`src/rtl/axistream_unpack_pkg.sv`:
```
// Package: axistream_unpack_pkg
// Purpose: shared helpers for the AXI-Stream unpack stage.
//   elem_pos maps the beat number within a wide word (0 = first beat
//   emitted) to the element slot inside src_tdata, so that endian
//   ordering is decided in one place.
package axistream_unpack_pkg;

  // Slot of the element emitted on a given beat. In little-endian order,
  // beat k carries slot k. In big-endian order, the most significant slot
  // is emitted first.
  function automatic int unsigned elem_pos(input int unsigned beat,
                                           input int unsigned num_pack,
                                           input bit          big_endian);
    return big_endian ? (num_pack - 1 - beat) : beat;
  endfunction

endpackage

```
`src/rtl/axistream_unpack.sv`:
```
// Module: axistream_unpack
// Purpose: splits each wide AXI-Stream word of NUM_PACK elements into
//   NUM_PACK narrow beats. A single holding register keeps one word. The
//   final beat of a word may overlap the acceptance of the next word, so a
//   continuous stream runs at one narrow beat per cycle with no bubble.
// Ports:
//   clk          rising-edge clock
//   rst          asynchronous, active-high reset
//   src_tvalid   wide word valid
//   src_tready   wide word accepted (combinational from dest_tready)
//   src_tdata    NUM_PACK elements; element i = [i*DATA_WIDTH +: DATA_WIDTH]
//   src_tlast    packet end; tags the last element emitted from this word
//   dest_tvalid  narrow beat valid
//   dest_tready  narrow beat accepted
//   dest_tdata   current element
//   dest_tlast   high on the final element of a word captured with tlast
module axistream_unpack
  import axistream_unpack_pkg::*;
#(
  parameter int DATA_WIDTH = 8,
  parameter int NUM_PACK   = 4,
  parameter bit BIG_ENDIAN = 1'b0
) (
  input  logic                         clk,
  input  logic                         rst,
  input  logic                         src_tvalid,
  output logic                         src_tready,
  input  logic [DATA_WIDTH*NUM_PACK-1:0] src_tdata,
  input  logic                         src_tlast,
  output logic                         dest_tvalid,
  input  logic                         dest_tready,
  output logic [DATA_WIDTH-1:0]        dest_tdata,
  output logic                         dest_tlast
);

  localparam int IDX_W = $clog2(NUM_PACK);
  localparam logic [IDX_W-1:0] LAST_IDX = IDX_W'(NUM_PACK - 1);

  logic [DATA_WIDTH*NUM_PACK-1:0] data_buf;
  logic                           last_buf;
  logic                           full;
  logic [IDX_W-1:0]               idx;

  logic on_last_beat;
  logic src_hs;
  logic dest_hs;

  assign on_last_beat = (idx == LAST_IDX);

  // The reset gating keeps both valid and ready low for the whole reset
  // window, including the time before the first clock edge.
  assign dest_tvalid = full && !rst;
  assign src_tready  = !rst && (!full || (on_last_beat && dest_tready));
  assign dest_tlast  = full && last_buf && on_last_beat;

  assign src_hs  = src_tvalid && src_tready;
  assign dest_hs = dest_tvalid && dest_tready;

  // A new word can only be accepted while the register is empty or while
  // its final beat leaves. So a load always takes priority and restarts
  // the beat counter. The counter wraps explicitly at the last element,
  // which also handles a NUM_PACK that is not a power of two.
  always_ff @(posedge clk or posedge rst) begin
    if (rst) begin
      data_buf <= '0;
      last_buf <= 1'b0;
      full     <= 1'b0;
      idx      <= '0;
    end else if (src_hs) begin
      data_buf <= src_tdata;
      last_buf <= src_tlast;
      full     <= 1'b1;
      idx      <= '0;
    end else if (dest_hs) begin
      if (on_last_beat) begin
        full <= 1'b0;
        idx  <= '0;
      end else begin
        idx <= idx + IDX_W'(1);
      end
    end
  end

  // Element select: each possible beat number drives its endian-mapped
  // slot when it matches the current counter value.
  always_comb begin
    dest_tdata = '0;
    for (int i = 0; i < NUM_PACK; i++) begin
      if (idx == IDX_W'(i)) begin
        dest_tdata = data_buf[elem_pos(i, NUM_PACK, BIG_ENDIAN)*DATA_WIDTH +: DATA_WIDTH];
      end
    end
  end

endmodule

```
`config.mk`:
```
export PLATFORM = ihp-sg13g2
export DESIGN_NAME = axistream_unpack
export DESIGN_NICKNAME = d
export VERILOG_FILES = /design/src/rtl/axistream_unpack_pkg.sv /design/src/rtl/axistream_unpack.sv
export SDC_FILE = /design/constraint.sdc
export NUM_CORES = 1
export LEC_CHECK = 0
export ABC_CLOCK_PERIOD_IN_PS = 900
export BUFFER_PORTS_ARGS = -buffer_cell sg13g2_buf_2
export CAP_MARGIN = 40
export CORE_MARGIN = 35
export CORE_UTILIZATION = 48
export CTS_BUF_LIST = sg13g2_buf_4
export DETAILED_ROUTE_END_ITERATION = 8
export PLACE_DENSITY = 0.81
export SLEW_MARGIN = 15
export SYNTH_ARGS = -nofsm -noshare
export SYNTH_HDL_FRONTEND = slang
export SYNTH_SLANG_ARGS = --single-unit
```
`constraint.sdc`:
```
create_clock -name clk -period 0.9 [get_ports clk]
set_input_delay 0 -clock clk [delete_from_list [all_inputs] [get_ports clk]]
set_output_delay 0 -clock clk [all_outputs]
set_load 0.02 [all_outputs]
```
# == Word level (Yosys, flattened, before mapping) ==
# Cells that the tools add are included.
# totals
reg_bits,36
output_inout_bits,11
# op_classes
addsub,1
n_eq_ne,3
n_mux,10
n_reduce_logical,14
# ops
op,count
2-to-1 mux 8 bit,4
logical AND 1 bit,7
2-to-1 mux 2 bit,3
== test 2 bit (second input constant),2
nonzero test 2 bit,2
2-to-1 mux 1 bit,3
adder 2 x 1 -> 2 bit (second input constant),1
== test 2 x 1 -> 1 bit (second input constant),1
logical NOT 1 bit,2
logical NOT 2 bit,1
AND reduction 2 bit,1
logical OR 1 bit,1

# == Logic depth before layout (Yosys ltp) ==
# Gate-level depths: netlist of the first run.
# logic_depth
depth_word,7
ltp_mapped,4

# == Worst setup path before layout of the first run ==
# No wires, ideal clock.
# synth_path
path_type,reg2reg
start,register idx[0]
end,register data_buf[24]
setup_ns,0.122
arrival_time_ns,0.794
required_ns,0.778
setup_slack_ns,-0.016
path_stages_with_launch,5
n_path_buf,1
synth_period_minus_slack_ns,0.916
path_cell_list,dfrbpq_1 nand3_1 a21oi_2 buf_8 mux2_1
# synth_between
elab_chain_cells,5
# synth_lines
element,line,rtl
"start, declared",axistream_unpack.sv:42,logic [IDX_W-1:0] idx;
"start signal, assigned",axistream_unpack.sv:79,idx <= idx + IDX_W'(1);
== test 2 bit,axistream_unpack.sv:48,assign on_last_beat = (idx == LAST_IDX);
logical AND 1 bit,axistream_unpack.sv:53,assign src_tready = !rst && (!full || (on_last_beat && dest_tready));
logical OR 1 bit,axistream_unpack.sv:53,
logical AND 1 bit,axistream_unpack.sv:53,
logical AND 1 bit,axistream_unpack.sv:56,assign src_hs = src_tvalid && src_tready;
"end signal, assigned",axistream_unpack.sv:70,data_buf <= src_tdata;
"end, declared",axistream_unpack.sv:39,logic [DATA_WIDTH*NUM_PACK-1:0] data_buf;
# Every way passes these cells.
# A chain may end at the register's enable or synchronous reset.

# == Final worst setup path of the first run ==
# layout_path
start,register idx[0]
end,register data_buf[21]
# Same word-level chain as after synthesis.

==> reports/metrics.csv, run 1 <==
metric,value,unit
cap_violations,0,
r2r-end,data_buf[21]$_DFFE_PP0P_,
cp-start-kind,flop,
slew_violations,0,
status,"complete, but fails checks",
timing.final.crit_period,0.9466,ns
syn_nets,142,
place_hpwl,5.087,mm
drt-metal2-wl,4.985,mm
antenna_found_initial,0,
placement.cell_area,0.003514,mm2
path_max_fanout,7,
fin_skew,0.009785,ns
firstDrtPassIters,4,
hold_start,src_tvalid,
r2r_slack,-0.05,ns
critPathCaptureType,flop,
grt_pass1_wl,11.12,mm
synth.cell_area,0.002963,mm2
avgSynthCellArea,28.22,um2
nets,256,
cts_buffer_depth,2,
crit_required,1.00,ns
worst_pin_slew,0.2308,ns
setup_violations,38,
cts.sinks,36,
drc,0,
drv_fanout,0,
p_comb_share,39.0,%
die_h,148.6,um
final_common_cell,buf_2,
power.switching,1.822,mW
die-area,0.02207,mm2
postRouteAntennaNets,0,
seq_area,0.001767,mm2
multiInputGateArea,0.001107,mm2
hold_class,in -> reg,
failed_checks,setup timing,
cts_max_level,3,
clkPwrFrac,11.3,%
cts_tree,done,
worstHoldPathCells,3,
grt_max_degree,9,
rr_startpoint,idx[0]$_DFFE_PP0P_,
drtIter0Drc,132,
chipWidth,148.6,um
criticalPathCategory,reg -> reg,
ys_seq_area_share,59.52,%
metal4_length,476,um
viasPerCell,6.259,
worst_hold_path.endpoint,full$_DFFE_PP0P_,
place_congestion,0.5298,
vias,1402,
period_share,105.2,%
port_buffers,47,
setup_slack,-0.04664,ns
tns,-1.053,ns
pre_cts_ws,-0.04045,ns
final_cell_mix,"buf_2, mux2_1, dfrbpq_1, dlygate4sd3_1, buf_8",
track_usage,4.763,%
internal_power,5.379,mW
peakVddDrop,28.09,mV
power_density,1561,mW/mm2
switching_share,25.30,%
yosysWarnings,1,
row_count,20,
cts_root_buf,buf_4,
diodes,0,
instances_no_fill,224,
clkSlewWorstSetupHoldPaths,0.04,ns
wl_per_cell,37.76,um
initial_utilization,50.09,%
n_tap_cell,0,
leakagePower,141.0,nW
synth_cells,105,
pwr-share-seq,49.6,%
core,0.005915,mm2
syn_to_final_growth,55.73,%
grt_pass1_vias,1403,
reg2reg_depth,5,
ys_seq_elements,36,
synth.distinct_cells,16,
grt-ovfl-total,0,
hold_viol,0,
grt_setup_unrepaired,true,
design_area,0.004614,mm2
io_pins,48,
wl,8.459,mm
dr_wl_metal3,2.997,mm
drive_gt1_share,35.27,%
slew_headroom,90.79,%
cts_made_buffers,9,
dp.cells,164,
fmax,1056,MHz
num-fill-cells,177,
clock_latency,0.23,ns
arrival,1.05,ns
==> critical path, cell delays in order (launching register included) <==
cell and delay, ns:
dfrbpq_2 0.21, nand3_1 0.12, a21oi_2 0.13, buf_8 0.13, buf_16 0.08, mux2_1 0.16
==> cell type report <==
class / count / area share [%]
Inverter: 4 / 0.4719
Clock buffer: 9 / 2.831
Sequential cell: 36 / 38.30
Multi-Input combinational cell: 60 / 23.99
Clock inverter: 7 / 0.8258
Timing Repair Buffer: 108 / 33.58
==> flip-flops by register name, summed over array words and instances, names as in the netlist <==
name	cells
idx	2
full	1
data_buf	32
last_buf	1
==> Yosys cell counts <==
| cell type | n | share of area (%) |
|---|---|---|
| a21oi_1 | 1 | 0.31 |
| a21oi_2 | 1 | 0.49 |
| buf_1 | 1 | 0.24 |
| buf_2 | 1 | 0.31 |
| buf_8 | 3 | 2.4 |
| dfrbpq_1 | 36 | 60 |
| inv_1 | 4 | 0.73 |
| mux2_1 | 35 | 21 |
| mux4_1 | 8 | 10 |
| nand2_1 | 3 | 0.73 |
| nand2b_1 | 2 | 0.61 |
| nand3_1 | 1 | 0.31 |
| nor2_1 | 2 | 0.49 |
| nor3_1 | 1 | 0.31 |
| o21ai_1 | 5 | 1.5 |
| or2_1 | 1 | 0.31 |
==> per-stage QoR <==
step	util (%)	hold slack (ns)	total power, mW
finish	78.01	0.01307	7.201
global route	78.01	0.01279	7.449
CTS	75.46	0.003797	6.852
detailed placement	59.42	0.1902	5.601
global placement	59.42	0.1886	5.510
floorplan	-	0.05580	4.875
==> power groups by stage <==
| stage | clock, mW | sequential, mW | combinational, mW |
|---|---|---|---|
| after floorplan | 0 | 3.44 | 1.44 |
| after global placement | 0 | 3.50 | 2.01 |
| after detailed placement | 0 | 3.55 | 2.05 |
| after CTS | 0.778 | 3.53 | 2.54 |
| after global routing | 0.880 | 3.61 | 2.96 |
| final | 0.815 | 3.57 | 2.81 |
==> how the worst max path moves through the flow <==
stage | start | slack, ns | endpoint | cells past startpoint
after floorplan | idx[0]$_DFFE_PP0P_ | -0.004 | data_buf[24]$_DFFE_PP0P_ | 4
after global placement | idx[1]$_DFFE_PP0P_ | 0.005 | dest_tdata[5] | 4
after detailed placement | idx[1]$_DFFE_PP0P_ | -0.04 | dest_tdata[5] | 4
after CTS | idx[1]$_DFFE_PP0P_ | -0.04 | data_buf[21]$_DFFE_PP0P_ | 5
after global routing | idx[0]$_DFFE_PP0P_ | -0.09 | dest_tdata[2] | 4
final | idx[0]$_DFFE_PP0P_ | -0.05 | data_buf[21]$_DFFE_PP0P_ | 5
==> cell families (layout without fill, tap and decap cells) <==
group                  Yosys count  after routing  share of synthesized area [%]
flip-flops                      36             36                          59.52
AND/OR/NAND/NOR                 10             10                          2.756
multiplexers                    43             43                          31.72
AO/OA/AOI/OAI                    7              7                          2.327
buffers and inverters            9            128                          3.674
==> metal layers <==
layer   vias to the layer above  share of wire [%]  track usage, %
Metal5                        -                  0               0
Metal2                      687                 59           13.82
Metal3                       57                 35           5.877
Metal1                      658                  -               -
Metal4                        0                5.6          0.2639
==> repair_timing <==
action                     4_1_cts  5_1_grt
hold endpoints to repair        33        0
gates resized for setup         18        9
cloned                           0        0
hold buffers                    33        0
pin swaps                        2        2
setup buffers                    5        6
setup endpoints to repair       30       36
Note: power is estimated with default switching activity, not from simulation.
==> run 2, diff against run 1 <==
- ABC_CLOCK_PERIOD_IN_PS: 900 -> 1000
- CORE_UTILIZATION: 48 -> 50
- clock period: 0.9 -> 1 ns (I/O delays scaled with it)
==> reports/metrics.csv, run 2 (synthesis gave the netlist of run 1 again) <==
metric,value,unit
placement.cell_area,0.003491,mm2
setup_violations,0,
cts_root_buf,buf_4,
worst_hold_path.endpoint,full$_DFFE_PP0P_,
nets,250,
reg2reg_depth,5,
cts_made_buffers,9,
num-fill-cells,181,
die-area,0.02160,mm2
initial_utilization,53.72,%
clock_latency,0.21,ns
top_register,data_buf,
largest_reg_flops,32,
core,0.005516,mm2
rr_startpoint,idx[1]$_DFFE_PP0P_,
chipWidth,147.0,um
drt-metal2-wl,4.387,mm
timing.final.crit_period,0.9905,ns
io_pins,48,
peakVddDrop,8.114,mV
slew_headroom,91.02,%
final_cell_mix,"buf_2, mux2_1, dfrbpq_1, dlygate4sd3_1, buf_1",
reg_top3,"data_buf: 32 flops, idx: 2 flops",
hold_viol,0,
syn_to_final_growth,46.54,%
worst_pin_slew,0.2252,ns
critPathCaptureType,flop,
die_h,147.0,um
slew_violations,0,
dr_wl_metal3,2.738,mm
instances_no_fill,215,
p_comb_share,35.0,%
design_area,0.004342,mm2
cts_buffer_depth,2,
fin_skew,0.004019,ns
wl,7.326,mm
vias,1256,
path_cells,nand3_1 -> a21oi_2 -> buf_8 -> buf_1 -> mux2_1,
place_hpwl,5.083,mm
r2r_slack,0.01,ns
cts_tree,done,
fmax,1010,MHz
max_stage_delay,0.21,ns
grt-ovfl-total,0,
worstHoldPathCells,3,
dp.cells,161,
postRouteAntennaNets,0,
drive_gt1_share,32.09,%
hold_class,in -> reg,
pwr-share-seq,53.8,%
crit_required,1.09,ns
metal4_length,200,um
internal_power,4.533,mW
power_density,1369,mW/mm2
criticalPathCategory,reg -> reg,
drv_fanout,0,
grt_pass1_wl,9.907,mm
cts_max_level,3,
drtIter0Drc,58,
setup_slack,0.009534,ns
track_usage,4.220,%
pre_cts_ws,0.02859,ns
leakagePower,122.5,nW
period_share,99.05,%
path_max_fanout,6,
cts.sinks,36,
viasPerCell,5.842,
row_count,19,
place_congestion,0.5473,
hold_start,src_tvalid,
diodes,0,
status,completed,
cp-start-kind,flop,
grt_pass1_vias,1316,
busiest_layer,Metal2,
clkPwrFrac,11.2,%
wl_per_cell,34.07,um
cap_violations,0,
firstDrtPassIters,4,
r2r-end,data_buf[20]$_DFFE_PP0P_,
drc,0,
power.switching,1.410,mW
n_tap_cell,0,
tns,0,ns
use_metal2,11.68,%
port_buffers,47,
use_metal3,5.817,%
clkSlewWorstSetupHoldPaths,0.04,ns
arrival,1.08,ns
slowest_stage,dfrbpq_1,
use_metal4,0,%
antenna_found_initial,0,
grt_max_degree,9,
switching_share,23.72,%
final_common_cell,buf_2,
## run 2: power by group through the flow
stage | Clock, mW | Sequential, mW | Combinational (mW)
2_1_floorplan | 0 | 3.09 | 1.29
3_3_place_gp | 0 | 3.15 | 1.80
3_5_place_dp | 0 | 3.20 | 1.83
4_1_cts | 0.672 | 3.17 | 2.00
5_1_grt | 0.729 | 3.24 | 2.22
6_report | 0.667 | 3.20 | 2.08
## run 2: layout make-up
class                   count  area [um2]  share of cell area (%)
clock buffers               9       130.6                   3.009
flip-flops and latches     36        1765                   40.66
inverters                   4       21.77                  0.5015
multi-input cells          60        1090                   25.11
repair buffers            102        1312                   30.21
clock inverters             4       21.77                  0.5015
## run 2: what timing repair did
action / CTS / global route
hold endpoints to repair: 33 / 0
endpoints found under the setup margin: 5 / 26
pin swaps: 0 / 2
hold buffers: 33 / 0
resized for setup: 7 / 5
setup buffers: 0 / 8
## run 2: worst max-delay path by stage
stage / from / end / slack [ns] / depth (start not counted)
after floorplan: idx[0]$_DFFE_PP0P_ / data_buf[24]$_DFFE_PP0P_ / 0.08 / 4
after global placement: idx[0]$_DFFE_PP0P_ / idx[1]$_DFFE_PP0P_ / 0.05 / 5
after detailed placement: idx[1]$_DFFE_PP0P_ / full$_DFFE_PP0P_ / 0.03 / 5
after CTS: idx[0]$_DFFE_PP0P_ / dest_tdata[3] / 0.009 / 4
after global routing: idx[1]$_DFFE_PP0P_ / data_buf[20]$_DFFE_PP0P_ / -0.01 / 5
final: idx[1]$_DFFE_PP0P_ / data_buf[20]$_DFFE_PP0P_ / 0.01 / 5
## run 2: critical path, delay by kind of cell (launching register included)
kind,cells,cell delay [ns]
AOI/OAI and AO/OA,1,0.15
muxes,1,0.17
DFF,1,0.21
buffers and inverters,2,0.20
and+or+nand+nor,1,0.13
## run 2: metal layers
metal | share of wire [%] | vias to the layer above
Metal5 | 0 | -
Metal4 | 2.7 | 0
Metal3 | 37 | 28
Metal2 | 60 | 593
Metal1 | - | 635
## run 2: stage by stage
stage / util, % / power (mW) / hold WS [ns]
after CTS: 76.58 / 5.846 / 0.01532
after detailed placement: 63.29 / 5.027 / 0.1895
final: 78.72 / 5.943 / 0.01306
after global placement: 63.29 / 4.953 / 0.1896
after floorplan: - / 4.383 / 0.05580
after global routing: 78.72 / 6.190 / 0.02547
==> run 3, diff against run 2 <==
- CORE_ASPECT_RATIO: not set -> 1.1
- CTS_CLUSTER_SIZE: not set -> 5
==> reports/metrics.csv, run 3 (synthesis gave the netlist of run 1 again) <==
metric,value,unit
status,completed,
max_stage_delay,0.20,ns
antenna_found_initial,0,
clock_latency,0.22,ns
row_count,20,
io_pins,48,
path_buf_inv,2,
grt_pass1_wl,9.396,mm
fin_skew,0.003182,ns
num-fill-cells,190,
postRouteAntennaNets,0,
leakagePower,123.4,nW
setup_slack,0.04150,ns
drv_fanout,0,
arrival,1.06,ns
initial_utilization,53.72,%
diodes,0,
drt-metal2-wl,3.837,mm
hold_viol,0,
hold_class,in -> reg,
clkPwrFrac,11.3,%
wl_per_cell,31.12,um
timing.final.crit_period,0.9585,ns
grt_max_degree,9,
reg_top3,"data_buf: 32 flops, idx: 2 flops",
chipWidth,143.4,um
power.switching,1.348,mW
viasPerCell,5.571,
p_comb_share,34.3,%
top_layer_used,Metal4,
port_buffers,47,
n_tap_cell,0,
core,0.005516,mm2
power_density,1358,mW/mm2
multiInputGateArea,0.001090,mm2
vias,1170,
grt_pass1_vias,1280,
peakVddDrop,13.58,mV
period_share,95.85,%
path_max_fanout,8,
drtIter0Drc,67,
p_total,5.824,mW
place_congestion,0.5558,
place_hpwl,5.185,mm
die-area,0.02161,mm2
worst_pin_slew,0.2025,ns
track_usage,4.096,%
slew_headroom,91.92,%
dp.cells,162,
die_h,150.7,um
seq_area,0.001765,mm2
dr_wl_metal3,2.644,mm
setup_violations,0,
nets,245,
firstDrtPassIters,4,
switching_share,23.15,%
cts_max_level,3,
cts_buffer_depth,2,
drc,0,
top_register,data_buf,
slew_violations,0,
drive_gt1_share,33.81,%
instances_no_fill,210,
critPathCaptureType,flop,
cts.sinks,36,
final_common_cell,buf_2,
final_util,77.76,%
cts_root_buf,buf_4,
clkSlewWorstSetupHoldPaths,0.04,ns
criticalPathCategory,reg -> reg,
cp_top_family,buffers and inverters,
cts_made_buffers,9,
internal_power,4.476,mW
path_cells,nand3_1 -> a21oi_2 -> buf_8 -> buf_8 -> mux2_1,
largest_reg_flops,32,
cp_common_cell,buf_8,
syn_to_final_growth,44.76,%
metal4_length,54,um
placement.cell_area,0.003527,mm2
wl,6.536,mm
fmax,1043,MHz
pre_cts_ws,0.002252,ns
slowest_stage,dfrbpq_2,
crit_required,1.10,ns
cts_tree,done,
cap_violations,0,
grt-ovfl-total,0,
cp-start-kind,flop,
pwr-share-seq,54.4,%
design_area,0.004289,mm2
final_cell_mix,"buf_2, mux2_1, dfrbpq_1, dlygate4sd3_1, buf_4",
==> run 3: cell count changes in the layout (fill, tap and decap cells not counted) <==
| cell | previous run | this run |
|---|---|---|
| buf_16 | 1 | 0 |
| buf_8 | 9 | 8 |
| buf_1 | 11 | 3 |
| dlygate4sd3_1 | 33 | 34 |
| buf_4 | 9 | 13 |
==> run 3: final cells by class <==
type | instances | share of cell area (%)
timing repair buffer | 97 | 29.36
multi-input combinational | 60 | 25.42
clock inverter | 4 | 0.5076
sequential | 36 | 41.16
clock buffer | 9 | 3.046
inverter | 4 | 0.5076
==> run 3: worst min-delay path: stages <==
cell and delay [ns]:
buf_2 0.10, o21ai_1 0.09, o21ai_1 0.04
==> run 3: path summary, 6_finish.rpt <==
path | startpoint | to | slack (ns) | cells past startpoint
max | idx[0]$_DFFE_PP0P_ | data_buf[2]$_DFFE_PP0P_ | 0.04 | 5
min | rst | idx[1]$_DFFE_PP0P_ | 0.07 | 3
max reg2reg | idx[0]$_DFFE_PP0P_ | data_buf[2]$_DFFE_PP0P_ | 0.04 | 5
min reg2reg | data_buf[14]$_DFFE_PP0P_ | data_buf[14]$_DFFE_PP0P_ | 0.32 | 1
max in group asynchronous | rst | data_buf[29]$_DFFE_PP0P_ | 0.49 | 4
min in group asynchronous | rst | last_buf$_DFFE_PP0P_ | 0.18 | 2
==> run 3: power by group through the flow <==
stage | clock (mW) | sequential (mW) | combinational [mW]
floorplan | 0 | 3.09 | 1.29
global placement | 0 | 3.15 | 1.80
detailed placement | 0 | 3.19 | 1.85
CTS | 0.677 | 3.17 | 1.98
global route | 0.733 | 3.22 | 2.13
finish | 0.660 | 3.17 | 2.00
==> run 3: repair_timing <==
item | in CTS | in global routing
setup endpoints to repair | 10 | 31
pin swaps | 0 | 2
setup buffers | 0 | 1
hold buffers | 34 | 0
hold endpoints to repair | 34 | 0
gates resized for setup | 8 | 4
==> run 3: through the flow <==
step | hold slack (ns) | setup TNS, ns
2_1_floorplan | 0.05580 | 0
3_3_place_gp | 0.1889 | 0
3_5_place_dp | 0.1901 | 0
4_1_cts | 0.05860 | 0
5_1_grt | 0.06640 | -0.4644
6_report | 0.07207 | 0
==> run 3: routing by layer <==
layer   up-vias  track usage (%)
Metal5        -                0
Metal4        0                0
Metal1      634                -
Metal2      527            11.00
Metal3        9            5.930
